--- src/rtl/mem_wb.sv ---
// mem_wb: MEM/WB pipeline register with load extraction/extension and the LL/SC link bit.
module mem_wb #(
    parameter bit BIG_ENDIAN = 1'b1
) (
    input  logic        clk,
    input  logic        rst,
    input  logic        mem_valid,
    input  logic        mem_wreg_en,
    input  logic [4:0]  mem_wreg_addr,
    input  logic [31:0] mem_wdata,
    input  logic [2:0]  mem_load_op,
    input  logic [1:0]  mem_addr_lo,
    input  logic [31:0] mem_rdata,
    input  logic        stall,
    input  logic        flush,
    input  logic        llbit_clear,
    output logic        wb_wreg_en,
    output logic [4:0]  wb_wreg_addr,
    output logic [31:0] wb_wreg_data,
    output logic        wb_valid,
    output logic        llbit,
    output logic        sc_ok
);
    localparam logic [2:0] OP_LB = 3'd1, OP_LBU = 3'd2, OP_LH = 3'd3, OP_LHU = 3'd4,
                           OP_LW = 3'd5, OP_LL = 3'd6, OP_SC = 3'd7;

    logic        valid_q, valid_d, wen_q, wen_d, llbit_q, llbit_d;
    logic [4:0]  waddr_q, waddr_d;
    logic [31:0] wdata_q, wdata_d, load_data, byte_word;
    logic [1:0]  byte_lane;
    logic [7:0]  byte_v;
    logic [15:0] half_v;

    always_comb begin
        // Big-endian puts offset 0 in the top byte, so the lane index is mirrored
        byte_lane = BIG_ENDIAN ? ~mem_addr_lo : mem_addr_lo;
        byte_word = mem_rdata >> {byte_lane, 3'b000};
        byte_v    = byte_word[7:0];
        half_v    = (BIG_ENDIAN ? ~mem_addr_lo[1] : mem_addr_lo[1]) ? mem_rdata[31:16] : mem_rdata[15:0];
        case (mem_load_op)
            OP_LB:        load_data = {{24{byte_v[7]}}, byte_v};
            OP_LBU:       load_data = {24'b0, byte_v};
            OP_LH:        load_data = {{16{half_v[15]}}, half_v};
            OP_LHU:       load_data = {16'b0, half_v};
            OP_LW, OP_LL: load_data = mem_rdata;
            OP_SC:        load_data = {31'b0, llbit_q};
            default:      load_data = mem_wdata;
        endcase
        valid_d = valid_q;
        wen_d   = wen_q;
        waddr_d = waddr_q;
        wdata_d = wdata_q;
        llbit_d = llbit_q;
        if (flush) begin
            valid_d = 1'b0;
            wen_d   = 1'b0;
            waddr_d = 5'd0;
            wdata_d = 32'd0;
            llbit_d = 1'b0;
        end else if (llbit_clear) begin
            llbit_d = 1'b0;
        end else if (!stall && mem_valid) begin
            llbit_d = (mem_load_op == OP_SC) ? 1'b0 : (mem_load_op == OP_LL) ? 1'b1 : llbit_q;
        end
        if (!flush && !stall) begin
            valid_d = mem_valid;
            wen_d   = mem_valid & mem_wreg_en & (mem_wreg_addr != 5'd0);
            waddr_d = mem_wreg_addr;
            wdata_d = load_data;
        end
    end

    always_ff @(posedge clk or negedge rst) begin
        if (!rst) begin
            valid_q <= 1'b0;
            wen_q   <= 1'b0;
            waddr_q <= 5'd0;
            wdata_q <= 32'd0;
            llbit_q <= 1'b0;
        end else begin
            valid_q <= valid_d;
            wen_q   <= wen_d;
            waddr_q <= waddr_d;
            wdata_q <= wdata_d;
            llbit_q <= llbit_d;
        end
    end

    assign wb_valid     = valid_q;
    assign wb_wreg_en   = wen_q;
    assign wb_wreg_addr = waddr_q;
    assign wb_wreg_data = wdata_q;
    assign llbit        = llbit_q;
    assign sc_ok        = mem_valid & ~flush & (mem_load_op == OP_SC) & llbit_q;
endmodule

--- config.mk ---
export PLATFORM = asap7
export DESIGN_NAME = mem_wb
export DESIGN_NICKNAME = d
export VERILOG_FILES = /design/src/rtl/mem_wb.sv
export SDC_FILE = /design/constraint.sdc
export NUM_CORES = 1
export LEC_CHECK = 0
export BUFFER_PORTS_ARGS = -buffer_cell BUFx4_ASAP7_75t_R
export CORE_MARGIN = 1
export CORE_UTILIZATION = 40
export CORNER = WC
export DETAILED_ROUTE_END_ITERATION = 10
export MAX_ROUTING_LAYER = M5
export PLACE_DENSITY = 0.79
export SYNTH_ARGS = -nofsm -noshare
export SYNTH_HDL_FRONTEND = slang
export SYNTH_SLANG_ARGS = --single-unit
--- constraint.sdc ---
# times in ps, capacitances in fF
create_clock -name clk -period 575 [get_ports clk]
set_input_delay 172.5 -clock clk [delete_from_list [all_inputs] [get_ports clk]]
set_output_delay 172.5 -clock clk [all_outputs]
set_load 5 [all_outputs]
======== After elaboration in Yosys (flattened, before gate mapping) ========
Index checks and enable logic that the tools add are counted.
operators by class
  eq/ne operators ......................... 7
  shift-type cells ........................ 1
  muxes and demuxes ....................... 14
  bitwise operators ....................... 7
  reductions and logical operators ........ 10
operator list
  cell                                                                   count
  32-bit case mux with 6 select lines                                    1
  32-bit two-way mux                                                     2
  32-bit by 5-bit right shift with 8-bit output                          1
  16-bit two-way mux                                                     1
  3-bit equality test, second input constant                             4
  5-bit two-way mux                                                      2
  1-bit two-way mux                                                      8
  3-bit by 2-bit equality test with 1-bit output, second input constant  2
  1-bit bitwise AND                                                      5
  5-bit nonzero test                                                     1
  4-bit nonzero test                                                     1
  3-bit by 1-bit equality test with 1-bit output, second input constant  1
  3-bit nonzero test                                                     1
  1-bit logical AND                                                      2
  1-bit zero test                                                        2
  2-bit NOT                                                              1
  2-bit AND reduction                                                    1
  2-bit nonzero test                                                     1
  2-bit OR reduction                                                     1
  1-bit NOT                                                              1
word-level totals
  register bits after elaboration ......... 40
  output and inout bits ................... 41
  logic and storage cells ................. 44

======== Logic depth before layout (Yosys ltp) ========
Gate-level depths: netlist of run 1.
  depth in word-level cells ............... 6
  depth in mapped cells ................... 8
  mapped depth without buffers ............ 5

======== Least setup slack after synthesis of run 1 ========
No wires, ideal clock.
  kind .................................... input to output
  from .................................... input flush
  to ...................................... output sc_ok
  data arrival time ....................... 380.6 ps
  required time ........................... 402.5 ps
  slack ................................... 21.9 ps
  stages .................................. 4
  buffers on the path ..................... 1
  cell sequence ........................... BUFx2 INVx1 AND4x1 AND3x1
on the way
  longest elaborated chain between the ends .. 4
RTL lines
  item                             line  text
  from (decl)                      15    input logic flush,
  1-bit NOT                        94    assign sc_ok = mem_valid & ~flush & (mem_load_op == OP_SC) & llbit_q;
  1-bit bitwise AND (3 in series)  94
  to (decl)                        22    output logic sc_ok
Every way passes these cells.

======== Worst setup path in the final report of run 1 ========
  from .................................... input mem_load_op[2]
  to ...................................... output sc_ok
on the way
  longest elaborated chain between the ends .. 3
RTL lines
  item                             line  text
  from (decl)                      11    input logic [2:0] mem_load_op,
  3-bit equality test              94
  1-bit bitwise AND (2 in series)  94
Every way passes these cells.

==> impl_metrics.toml, run 1 <==
[power]
p_per_area_nw_per_um2 = 2680
power_uw = 149
leakage_uw = 0.605
peakVddDrop_v = 0.00115

[hold_path]
min_path_type = "flip-flop to flip-flop"
min_from = "wb_wreg_data[15]"

[sta]
tightest_slew_ps = 206
fin_crit_ps = 529
max_freq_mhz = 1890
drv_slew = 0
hold_viol_final = 0
tns_ps = 0
max-slew-margin-rel_pct = 35.8
rsz0062_at_grt = "false"
clock_skew_ps = 0.0704
fin_crit_sh_pct = 92.0
setup_viol = 0

[drt]
drt_pass1_iterations = 4
drt_iter0_drc = 71
detail_route.vias_per_cell = 7.04
final_antenna_net_count = 0
drt_wl_total_um = 1160
avgRoutedWirePerCell_um = 2.27
drc = 0
vias = 3610

[logic_synthesis]
ys.warnings.count = 1
seq_area_frac_synth_pct = 37.3
syn_inst = 288
ys_top_cells_by_area = "DFFASRHQNx1 (37%), AOI221x1 (12%), AND2x2 (7.5%)"
ys_ff_latch = 40
syn_avg_cell_area_sq_um = 0.141
ys_types = 29
synth_top_area_cell = "DFFASRHQNx1"
synth_top_area_share_pct = 37.3
synthesis.area_sq_um = 40.7

[place]
hpwl_um = 916
place_congestion = 0.602
io_buffer_count = 121

[floorplan]
fp.dieH_um = 12.1
initial_core_util_pct = 40.5
ioPinCount = 122
rows = 37
die_x_um = 12.1
core_area_sq_um = 100
die-area_sq_um = 146

[clock_tree]
numCtsBuffers = 5
clkLatencyLatePin_ps = 84
cts_sinks = 40
path_clk_slew_ps = 60
htreeDepth = 2
post_cts.repair.setup_buffers = 0
ctsHoldBuffers = 0
clock_path_buffers = 2
cts_root_buf = "BUFx2"
postCtsResizedCells = 0
cts_tree = "built"

[grt]
grt_max_degree = 41
grt_overflow_total = 0
grtUsageTotal_pct = 12.5
grt_pass1_vias = 3373
grt_pass1_wl_um = 1800

[setup_path]
start_kind = "input pin"
critPathMaxStageDelay_ps = 59
end_kind = "output pin"
critical_path.cell_chain = "BUFx4, BUFx2, AND3x1, BUFx4"
cp.required_ps = 403
critPathLaunch = "mem_load_op[2]"
critical_path_class = "input pin to output pin"
worstPathArrival_ps = 356
path_common_cell = "BUFx4"
cpMaxStageDelayCell = "BUFx2"
r2r-start = "llbit"
worstPathMaxFanout = 17

[cells_and_area]
area_growth_pct = 36.8
drive_gt1_share_pct = 42.8
final_nets = 519
antenna_cells = 0

[run]
drv_cap = 0

[outcome]
status = "finished clean"
-- state kept, by name, indices dropped and copies added (netlist names) --
name          flops
llbit             1
wb_valid          1
wb_wreg_addr      5
wb_wreg_data     32
wb_wreg_en        1
-- per-stage QoR --
stage	std cells	setup WS [ps]	utilization, %	hold slack (ps)	area, sq um
finish	513	46.1	55.5	95.4	55.7
global route	513	39.9	55.5	98.1	55.7
CTS	513	47.0	55.5	95.2	55.7
detailed placement	505	45.8	54.8	94.5	55.0
global placement	505	48.1	54.8	96.4	55.0
floorplan	327	21.9	-	91.8	42.4
-- cells by family after synthesis --
group           Yosys count  share of synthesized area [%]
other cells               1                          0.108
xor+xnor                  1                          0.430
flops                    40                           37.3
buf+inv                  73                           11.4
simple gates             57                           12.8
compound gates          116                           38.0
-- cells in the final DEF (no fill, tap or decap), drive strengths merged --
cell type / netlist / layout
XOR2: 1 / 1
AO221: 8 / 8
AOI211: 1 / 1
OAI22: 1 / 1
OR2: 2 / 2
OR5: 2 / 2
AOI22: 16 / 16
DFFASRHQN: 40 / 40
BUF: 24 / 133
OAI21: 1 / 1
NAND2: 2 / 2
AO32: 16 / 16
AO21: 29 / 29
TIEHI: 1 / 40
AND2: 37 / 37
AND3: 4 / 4
AND4: 2 / 2
OA211: 5 / 5
AOI21: 8 / 8
OA21: 7 / 7
INV: 49 / 52
OR3: 4 / 4
NOR2: 4 / 4
AOI221: 24 / 24
-- worst max-delay path: cells and delay by family --
| kind | cells | cell delay (ps) |
|---|---|---|
| buffers and inverters | 3 | 131 |
| and+or+nand+nor | 1 | 51 |
-- worst paths after layout --
check | end | cells past startpoint | slack (ps)
setup / recovery | sc_ok | 4 | 46
hold / removal | wb_wreg_data[15] | 1 | 95
setup reg to reg | wb_wreg_data[0] | 5 | 300
hold reg to reg | wb_wreg_data[15] | 1 | 95
max in group asynchronous | wb_wreg_data[13] | 1 | 425
min in group asynchronous | wb_wreg_data[5] | 1 | 100
-- cells in the mapped netlist, drive strengths merged --
cell,number
AOI211,1
OAI21,1
OR2,2
BUF,24
INV,49
AO21,29
AND3,4
OR3,4
TIEHI,1
AO221,8
OAI22,1
OA211,5
OR5,2
AOI21,8
OA21,7
NOR2,4
AND4,2
AO32,16
XOR2,1
AOI22,16
AOI221,24
NAND2,2
AND2,37
DFFASRHQN,40
-- layer usage --
layer,wire length (um),share of wire [%],GRT usage (%)
M2,408,35,22.5
M3,536,46,18.0
M4,150,13,3.24
M5,67,5.8,3.55
M6,0,0,-
M7,0,0,-
-- final cells by class --
cell class / count / area, sq um
multi-input cells: 174 / 20.8
fillers: 546 / 44.7
inverters: 49 / 2.19
flip-flops and latches: 40 / 15.2
well taps: 74 / 2.16
clock buffers: 5 / 0.365
tie cells: 40 / 1.75
repair buffers: 128 / 12.9
clock inverters: 3 / 0.277
-- power by group --
part | switching [uW] | internal, uW | total (uW) | leakage (uW)
Sequential | 2.61 | 48.3 | 50.9 | 0.0816
Combinational | 33.8 | 30.0 | 64.3 | 0.514
Clock | 24.5 | 9.53 | 34.1 | 0.00931
(Power assumes the default switching activity.)
==> run 2, diff against run 1 <==
Settings changed: CORE_UTILIZATION 40 to 34, PLACE_DENSITY 0.79 to default.
==> impl_metrics.toml, run 2 (synthesis results as in run 1) <==
[outcome]
status = "finished clean"

[floorplan]
fp.dieH_um = 12.9
die-area_sq_um = 167
initial_core_util_pct = 34.5
rows = 40
ioPinCount = 122
die_x_um = 12.9
core_area_sq_um = 118

[cells_and_area]
final_nets = 520
layout_commonest_cell = "BUFx4"
largest_reg_flops = 32
fillers = 643
drive_gt1_share_pct = 43.0
layout_common_cells = "BUFx4 (126), INVx1 (48), DFFASRHQNx1 (40), TIEHIx1 (40), AND2x2 (35)"
area_growth_pct = 37.8
antenna_cells = 0

[clock_tree]
numCtsBuffers = 5
cts_tree = "built"
post_cts.repair.setup_buffers = 0
postCtsResizedCells = 0
clkLatencyLatePin_ps = 82
ctsHoldBuffers = 0
path_clk_slew_ps = 35
cts_root_buf = "BUFx4"
htreeDepth = 2
clock_path_buffers = 2
cts_sinks = 40

[sta]
tightest_slew_ps = 212
fin_crit_ps = 527
fin_crit_sh_pct = 91.6
clock_skew_ps = 0.209
tns_ps = 0
setup_viol = 0
max-slew-margin-rel_pct = 33.7
rsz0062_at_grt = "false"
max_freq_mhz = 1900
whs_ps = 96.0
hold_viol_final = 0
drv_slew = 0

[grt]
grt_max_degree = 41
grt_pass1_vias = 3389
grtUsageTotal_pct = 11.5
grt_pass1_wl_um = 1850
grt_overflow_total = 0

[setup_path]
cp.required_ps = 403
start_kind = "input pin"
end_kind = "output pin"
worstPathArrival_ps = 354
worstPathMaxFanout = 3
reg2reg_setup_slack_ps = 304
critical_path_class = "input pin to output pin"

[power]
p_per_area_nw_per_um2 = 2790
peakVddDrop_v = 0.00116
leakage_uw = 0.609
power_uw = 156

[drt]
final_antenna_net_count = 0
m2_length_um = 466
drc = 0
drt_wl_total_um = 1220
vias = 3622
drt_iter0_drc = 68
detail_route.vias_per_cell = 6.97
avgRoutedWirePerCell_um = 2.34
wl_m3_um = 554
wl_m4_um = 121
drt_pass1_iterations = 4

[place]
place_congestion = 0.620
io_buffer_count = 121
hpwl_um = 942

[hold_path]
min_path_type = "flip-flop to flip-flop"

[run]
drv_cap = 0
-- run 2: cell types whose count changed in the layout (fill, tap and decap cells not counted) --
cell   change
INVx6      -1
BUFx8      +1
BUFx4      +5
BUFx2      -2
INVx4      -1
BUFx3      +1
INVx3      -1
BUFx5      -1
-- run 2: per-stage QoR --
step	cells	instance area (sq um)	util [%]	setup WS [ps]
6_report	520	56.1	47.6	48.2
5_1_grt	520	56.1	47.6	42.5
4_1_cts	520	56.1	47.6	47.9
3_5_place_dp	512	55.2	46.9	48.4
3_3_place_gp	512	55.2	46.9	50.4
2_1_floorplan	327	42.4	-	21.9
-- run 2: final cells by class --
| class | count | area [sq um] | area share [%] |
|---|---|---|---|
| inverters | 49 | 2.19 | 3.90 |
| clock buffers | 8 | 0.831 | 1.48 |
| well taps | 80 | 2.33 | 4.16 |
| multi-input cells | 174 | 20.8 | 37.2 |
| repair buffers | 129 | 13.0 | 23.1 |
| flip-flops and latches | 40 | 15.2 | 27.0 |
| tie cells | 40 | 1.75 | 3.12 |
-- run 2: worst max-delay path, stage by stage --
cell,delay [ps]
BUFx4,37
INVx1,18
AND4x1,46
AND3x1,37
BUFx4,43
-- run 2: per-layer routing --
| layer | up-vias | part of all wire (%) | global-route usage (%) |
|---|---|---|---|
| M1 | 1303 | - | - |
| M2 | 1967 | 38 | 20.6 |
| M3 | 274 | 45 | 16.7 |
| M4 | 78 | 9.9 | 2.61 |
| M5 | 0 | 6.3 | 3.63 |
| M6 | 0 | 0 | - |
| M7 | - | 0 | - |
-- run 2: report_power, final --
group	switching, uW	leakage (uW)	internal [uW]
Clock	21.1	0.0134	19.5
Combinational	34.0	0.514	30.0
Sequential	2.52	0.0816	48.4
-- run 2: path summary, 6_finish.rpt --
check                            startpoint               end  cells after the start
min                        wb_wreg_data[21]  wb_wreg_data[21]                      1
max                                   flush             sc_ok                      5
max in group asynchronous               rst   wb_wreg_addr[2]                      1
min in group asynchronous               rst   wb_wreg_data[4]                      1
max reg2reg                           llbit   wb_wreg_data[0]                      5
min reg2reg                wb_wreg_data[21]  wb_wreg_data[21]                      1
